<file path="src/rtl/bcd_clock.sv">
//==============================================================================
// Module      : bcd_clock
// Description : Prescaled single-digit BCD counter (0..9, wrapping) with a
//               7-segment decode of the current digit.
// Revision    : 1.0 - initial release
//==============================================================================
`default_nettype none

module bcd_clock #(
    parameter int DIV        = 50_000_000,
    parameter bit ACTIVE_LOW = 1'b1
) (
    input  logic       clk,
    input  logic       rst,
    input  logic       enable,
    output logic [0:6] seg_out
);

    localparam int               PRE_W   = (DIV > 1) ? $clog2(DIV) : 1;
    localparam logic [PRE_W-1:0] PRE_MAX = PRE_W'(DIV - 1);
    localparam logic [PRE_W-1:0] PRE_ONE = PRE_W'(1);

    logic [PRE_W-1:0] pre_q;
    logic [PRE_W-1:0] pre_d;
    logic [3:0]       digit_q;
    logic [3:0]       digit_d;
    logic [0:6]       seg_al;

    always_comb begin
        pre_d   = pre_q;
        digit_d = digit_q;
        if (enable) begin
            if (pre_q == PRE_MAX) begin
                pre_d   = '0;
                // Out-of-range codes fall back to 0 on the next advance.
                digit_d = (digit_q >= 4'd9) ? 4'd0 : digit_q + 4'd1;
            end else begin
                pre_d = pre_q + PRE_ONE;
            end
        end
    end

    always_ff @(posedge clk) begin
        if (rst) begin
            pre_q   <= '0;
            digit_q <= 4'd0;
        end else begin
            pre_q   <= pre_d;
            digit_q <= digit_d;
        end
    end

    // Patterns are written a..g left to right, lit segment = 0.
    always_comb begin
        seg_al = 7'b1111111;
        case (digit_q)
            4'd0:    seg_al = 7'b0000001;
            4'd1:    seg_al = 7'b1001111;
            4'd2:    seg_al = 7'b0010010;
            4'd3:    seg_al = 7'b0000110;
            4'd4:    seg_al = 7'b1001100;
            4'd5:    seg_al = 7'b0100100;
            4'd6:    seg_al = 7'b0100000;
            4'd7:    seg_al = 7'b0001111;
            4'd8:    seg_al = 7'b0000000;
            4'd9:    seg_al = 7'b0000100;
            default: seg_al = 7'b1111111;
        endcase
    end

    generate
        if (ACTIVE_LOW) begin : g_active_low
            assign seg_out = seg_al;
        end else begin : g_active_high
            assign seg_out = ~seg_al;
        end
    endgenerate

endmodule

`default_nettype wire

</file>
<file path="config.mk">
export PLATFORM = ihp-sg13g2
export DESIGN_NAME = bcd_clock
export DESIGN_NICKNAME = d
export VERILOG_FILES = /design/src/rtl/bcd_clock.sv
export SDC_FILE = /design/constraint.sdc
export NUM_CORES = 1
export LEC_CHECK = 0
export BUFFER_PORTS_ARGS = -buffer_cell sg13g2_buf_1
export CAP_MARGIN = 10
export CORE_ASPECT_RATIO = 1.1
export CORE_MARGIN = 22
export CORE_UTILIZATION = 35
export DETAILED_ROUTE_END_ITERATION = 6
export PLACE_DENSITY = 0.58
export SYNTH_ARGS = -nofsm -noshare
export SYNTH_HDL_FRONTEND = slang
export SYNTH_SLANG_ARGS = --single-unit
</file>
<file path="constraint.sdc">
create_clock -name clk -period 3.2 [get_ports clk]
set_input_delay 0 -clock clk [delete_from_list [all_inputs] [get_ports clk]]
set_output_delay 0 -clock clk [all_outputs]
set_load 0.01 [all_outputs]
</file>
==> metrics, run 1 <==
status=finished clean; initial core utilization=35.39%; vias in the first global route=1695; I/O pin total=10; fill count=709; register clock-pin slew on the reported worst setup and hold paths=0.04 ns; # setup viols final=0; CP cell instances=nor3_1 > nand4_1 > nor4_2 > buf_1 > nand4_1 > a21oi_1; Ys Warns=1; Die Ht=154.3 um; critical path arrival=1.63 ns; VDD IR max=2051 uV; CTS buffer count=9; first-pass GRT wire length=9583 um; post_cts resized=0; sw frac=16.91%; drt pass-1 iters=4; via density per instance=5.831; GR Util All Layers=3.765%; Post-Layout Inst Area=4255 um^2; largest stage delay on the critical path=0.35 ns; maximum clock insertion buffer count=2; P per Cell Area=219.4 nW/um^2; Skew-Pair Late Insertion Delay=0.23 ns; Slew Limit Headroom=87.41%; share of cells above drive strength 1=5.743%; die width=144.3 um; CP required=3.30 ns; kind of end point of the critical path=flip-flop; Mapped Area=3874 um^2; Synth Instances=240; Yosys reg bits=37; Routed WL=5776 um; slowest CP cell=nor4_2; Final ANT Viol Nets=0; FF+latch area=1813 um^2; clk_skew=0.007062 ns; placed instance area=4108 um^2; tap cells=0; gp weighted congestion=0.4707; Tmin final=1.528 ns; hold_buf cts=0; Logic pwr share=7.0%; clk sinks=37; initial antenna violation count=0; largest net degree at the start of global routing=9; Reg power frac=69.7%; CTS tree=built; vias=1726; Fin. Hold Viols=0; Worst Max-Slew Pin Slew=0.3158 ns; Std-Cell Rows=29; Leak Pwr=427.0 nW; area of the core=10940 um^2; synthesis-to-layout area growth=9.836%; CTS H-tree lvls=3; RSZ-0062 raised after global routing=false; Iter 0 DRT Violations=83; pre-CTS WS=1.696 ns; Antenna diodes=0; Multi-input gate area=1831 um^2; Fmax achieved=0.6545 GHz; pins over their fanout limit=0; buffers and inverters on the worst path=1; average size of a mapped cell=16.14 um^2; Die ar.=22270 um^2; Crit Path Class=flip-flop to flip-flop; Max Cap Viol=0; Setup Fix Bufs, Post-CTS=0; Synth area leaders=dfrbpq_1 47%, nor2_1 5.8%, xor2_1 4.9%, nand4_1 3.9%, nand3_1 3.5%; CP startpoint kind=flip-flop; Nets=298; Clk pwr share=23.3%; total global routing overflow=0; CP Max Fanout=8; Avg WL per Cell=19.51 um; Min-Delay Path Class=input pin to flip-flop; DRC violations left=0; Synth area leader=dfrbpq_1; period utilisation layout=47.75%; CP most frequent cell=nand4_1; setup TNS=0 ns; delay-heaviest family, CP=simple AND/OR/NAND/NOR gates; post-synth top area share=46.79%; CTS root buffer=buf_4; PnR worst setup slack=1.672 ns; Internal=0.7753 mW; post-synthesis sequential area ratio=46.79%; post-DP HPWL=4272 um; Pins Over Slew Limit=0; Psw=0.1578 mW; PortBufs=9; Cell variety after synth=35
[synth_stat cells (all sizes together)]
library cell	instances
a21o	1
a21oi	10
a221oi	2
a22oi	1
and2	8
and3	1
and4	5
buf	15
dfrbpq	37
inv	5
mux2	1
nand2	18
nand2b	4
nand3	15
nand3b	1
nand4	14
nor2	31
nor2b	5
nor3	12
nor4	4
o21ai	15
or2	5
or3	3
or4	4
tiehi	1
xnor2	9
xor2	13
[kinds of logic after synthesis]
kind of cell	after synthesis	share of synthesized area, %
mux	1	0.5152
other cells	1	0.1874
simple gates	130	31.29
compound gates	29	7.212
buf+inv	20	5.761
xor+xnor	22	8.244
flops	37	46.79
[layout make-up]
type,instances,area share [%]
repair buffers,23,3.923
inverters,5,0.6823
multi-input cells,182,43.03
tie cells,37,6.311
clock inverters,3,0.3838
clock buffers,9,3.070
flip-flops and latches,37,42.60
[per-stage QoR]
step,instances,power [mW],hold WS [ns],utilization (%)
2_1_floorplan,276,0.7120,0.1218,-
3_3_place_gp,284,0.7224,0.2349,37.53
3_5_place_dp,284,0.7226,0.2355,37.53
4_1_cts,296,0.9426,0.001989,38.88
5_1_grt,296,0.9699,0.007593,38.88
6_report,296,0.9336,0.01231,38.88
[placed cells by master (no fill, tap or decap), types with 2 or more instances in the layout]
master | synthesis | layout
nor3_1 | 12 | 12
tiehi | 1 | 37
nand2_1 | 17 | 17
or2_2 | 2 | 2
or3_1 | 2 | 2
o21ai_1 | 15 | 15
nor2b_1 | 5 | 5
dfrbpq_1 | 37 | 37
nor2_1 | 31 | 31
nand2b_1 | 4 | 4
xnor2_1 | 9 | 9
inv_1 | 4 | 7
nand4_1 | 14 | 14
a221oi_1 | 2 | 2
nor4_1 | 3 | 3
xor2_1 | 13 | 13
a21oi_1 | 10 | 10
nand3_1 | 15 | 15
buf_4 | 5 | 9
or4_1 | 4 | 4
and2_1 | 8 | 8
buf_1 | 7 | 23
and4_1 | 4 | 4
or2_1 | 3 | 3
[tightest hold or removal path: cells and delay by family]
family,cells,cell delay [ns]
XOR/XNOR,1,0.09
buffers and inverters,1,0.08
AND/OR/NAND/NOR,1,0.03
[power by group through the flow]
stage               Clock (mW)  Sequential (mW)  Combinational, mW
finish                   0.218            0.650             0.0653
global placement             0            0.658             0.0644
global route             0.246            0.651             0.0732
CTS                      0.228            0.650             0.0651
floorplan                    0            0.659             0.0532
detailed placement           0            0.658             0.0645
[flip-flops by register name, summed over array words and instances (netlist names)]
signal and flops:
seg_out 7, pre_q 26, digit_q 4
[layer usage]
| metal | global-route usage, % | wire length, um | vias to the layer above |
|---|---|---|---|
| Metal1 | - | - | 935 |
| Metal2 | 10.09 | 3178 | 764 |
| Metal3 | 5.581 | 2463 | 27 |
| Metal4 | 0 | 135 | 0 |
| Metal5 | 0 | 0 | - |
[worst paths after layout]
check	end	slack (ns)	depth (start not counted)	startpoint
max	seg_out[2]	1.67	6	pre_q[9]
min	pre_q[0]	0.01	3	enable
max reg2reg	seg_out[2]	1.67	6	pre_q[9]
min reg2reg	pre_q[12]	0.33	2	pre_q[12]
No activity file was read; power rests on OpenSTA's default activity.
==> inputs of run 2 (changes only) <==
Settings changed: ABC_AREA set to 1, PLACE_DENSITY 0.58 to 0.59.
Clock period 3.2 ns to 1.5 ns, I/O delays scaled along.
==> metrics, run 2 <==
status=finished clean; Largest register FFs=26 (unchanged); vias in the first global route=1574 (-7.1%); post-layout util=42.31% (+3.4 points); Hold WS=0.01095 ns (-0.001362 ns); commonest non-fill, non-tap cell in the layout=nand2_1; VDD IR max=4406 uV (+110%); area of the core=9602 um^2 (-12%); CP Max Fanout=5 (-3); total global routing overflow=0 (unchanged); setup TNS=0 ns (unchanged); Pins Over Slew Limit=0 (unchanged); Synth area leader=dfrbpq_1; Internal=1.565 mW (+100%); period utilisation layout=90.84% (+43 points); CTS root buffer=buf_4; vias=1581 (-8.4%); initial core utilization=35.87% (+0.47 points); Synth area leaders=dfrbpq_1 53%, nand2_1 11%, nor2_1 7.0%, nor3_1 5.0%, inv_1 4.9%; buffers and inverters on the worst path=0 (-1); clk_skew=0.007753 ns (+0.0006908 ns); Yosys reg bits=37 (unchanged); tap cells=0 (unchanged); Routed Metal3 length=2235 um (-9.3%); placed cell count=287 (+1.1%); maximum clock insertion buffer count=2 (unchanged); Min-Delay Path Class=input pin to flip-flop; Final ANT Viol Nets=0 (unchanged); Post-Layout Inst Area=4062 um^2 (-4.5%); Mapped Area=3444 um^2 (-11%); # setup viols final=0 (unchanged); initial antenna violation count=0 (unchanged); Iter 0 DRT Violations=72 (-13%); Top reg by flops=pre_q; Logic pwr share=1.7% (-5.3 points); hold_buf cts=0 (unchanged); CTS tree=built; Worst Max-Slew Pin Slew=0.2204 ns (-0.09537 ns); Ys Warns=1 (unchanged); Synth Instances=238 (-0.83%); DRC violations left=0 (unchanged); Die Ht=148.0 um (-4.1%); launch point of the worst hold path=enable; gp weighted congestion=0.4690 (-0.36%); Crit Path Class=flip-flop to flip-flop; CP startpoint kind=flip-flop; pre-CTS WS=0.06044 ns (-1.636 ns); Antenna diodes=0 (unchanged); most common cell in the netlist=nand2_1; CTS buffer count=9 (unchanged); Slew Limit Headroom=91.21% (+3.8 points); CP required=1.59 ns (-1.71 ns); largest net degree at the start of global routing=9 (unchanged); delay-heaviest family, CP=simple AND/OR/NAND/NOR gates; post-DP HPWL=3964 um (-7.2%); Total Power=1.822 mW (+95%); pins over their fanout limit=0 (unchanged); final std cells w/o fill=310 (+4.7%); synthesis-to-layout area growth=17.97%; critical path arrival=1.46 ns (-0.17 ns); slowest CP cell=nor3_2; PnR worst setup slack=0.1375 ns (-1.535 ns); post-synthesis sequential area ratio=52.63% (+5.8 points); share of cells above drive strength 1=12.58% (+6.8 points); largest stage delay on the critical path=0.21 ns (-0.14 ns); Reg power frac=73.3% (+3.6 points); clk sinks=37 (unchanged); top cells by count, synth=51 x nand2_1, 37 x dfrbpq_1, 33 x nor2_1; post-synth top area share=52.63% (+5.8 points); GR Util All Layers=3.878% (+0.11 points); Die ar.=20510 um^2 (-7.9%); Fin. Hold Viols=0 (unchanged); Fmax achieved=0.7339 GHz (+12%); Metal4 wire length=143 um (+5.9%); PortBufs=9 (unchanged); Max Cap Viol=0 (unchanged); Skew-Pair Late Insertion Delay=0.23 ns (about the same); wl on Metal2=2831 um (-11%); I/O pin total=10 (unchanged); CTS H-tree lvls=3 (unchanged); drt pass-1 iters=4 (unchanged); die width=138.6 um (-4.0%); average size of a mapped cell=14.47 um^2 (-10%); Worst Setup SP=pre_q[6]; Cell variety after synth=24 (-31%); via density per instance=5.100 (-13%); Leak Pwr=353.5 nW (-17%); reg-to-reg critical path startpoint=pre_q[6]; Routed WL=5210 um (-9.8%); Clk pwr share=24.9% (+1.6 points); Std-Cell Rows=27 (-6.9%); Avg WL per Cell=16.81 um (-14%); Psw=0.2561 mW (+62%); CP cell instances=nand2_1 > nor2_2 > nand2_2 > nor2_2 > nand4_1 > nor3_2 > nand2_2 > nor2b_2 > nand3_1 > a21oi_1; sw frac=14.06% (-2.8 points); kind of end point of the critical path=flip-flop; main flop type after synthesis=dfrbpq_1; Tmin final=1.363 ns (-0.1654 ns); Nets=312 (+4.7%); placed instance area=3783 um^2 (-7.9%); P per Cell Area=448.5 nW/um^2 (+100%); first-pass GRT wire length=8805 um (-8.1%); register clock-pin slew on the reported worst setup and hold paths=0.04 ns (about the same); most frequent cells in the layout=48 x nand2_1, 37 x tiehi, 34 x inv_1, 30 x nor2_1, 29 x dfrbpq_1
run 2: cell types whose count changed after synthesis, sizes merged, moves of 8 or more:
cell | previous run | this run
nand2 | 18 | 56
o21ai | 15 | 6
nor3 | 12 | 20
buf | 15 | 2
xor2 | 13 | 0
nand4 | 14 | 3
inv | 5 | 31
run 2: timing repair:
| item | in CTS | in global routing |
|---|---|---|
| setup buffers | 0 | 11 |
| setup endpoints to repair | 0 | 8 |
| hold endpoints to repair | 0 | 0 |
| resized for setup | 0 | 17 |
run 2: final cells by class:
class | instances | area [um^2]
Sequential cell | 37 | 1827
Fill cell | 616 | 5539
Tie cell | 37 | 268.5
Clock inverter | 3 | 16.33
Inverter | 31 | 168.7
Multi-Input combinational cell | 167 | 1461
Timing Repair Buffer | 26 | 190.5
Clock buffer | 9 | 130.6
run 2: worst min-delay path: stages:
cell and delay, ns:
buf_1 0.09, nor2_1 0.07, nor3_1 0.04
run 2: final timing paths:
kind | slack (ns) | end | cells after the start
worst max register to register | 0.14 | pre_q[25] | 10
worst min-delay path | 0.01 | pre_q[0] | 3
worst min register to register | 0.31 | pre_q[23] | 2
worst max-delay path | 0.14 | pre_q[25] | 10
run 2: kinds of logic (layout without fill, tap and decap cells):
group / Yosys count / count (layout) / share of synthesized area, %
DFF: 37 / 37 / 52.63
xor gates and xnor gates: 2 / 2 / 0.8430
and+or+nand+nor: 144 / 144 / 34.72
other: 1 / 37 / 0.2107
AOI/OAI and AO/OA: 21 / 21 / 5.796
buffers and inverters: 33 / 69 / 5.796
run 2: routing by layer:
layer | part of all wire (%) | global-route usage, % | up-vias
Metal4 | 2.7 | 0 | 0
Metal5 | 0 | 0 | -
Metal2 | 54 | 9.923 | 652
Metal1 | - | - | 895
Metal3 | 43 | 6.092 | 34
run 2: power by group through the flow:
| stage | logic, mW | registers [mW] | clock network, mW |
|---|---|---|---|
| finish | 0.0318 | 1.34 | 0.454 |
| global route | 0.0390 | 1.33 | 0.519 |
| CTS | 0.0315 | 1.33 | 0.476 |
| detailed placement | 0.0315 | 1.35 | 0 |
| global placement | 0.0316 | 1.35 | 0 |
| floorplan | 0.0253 | 1.35 | 0 |
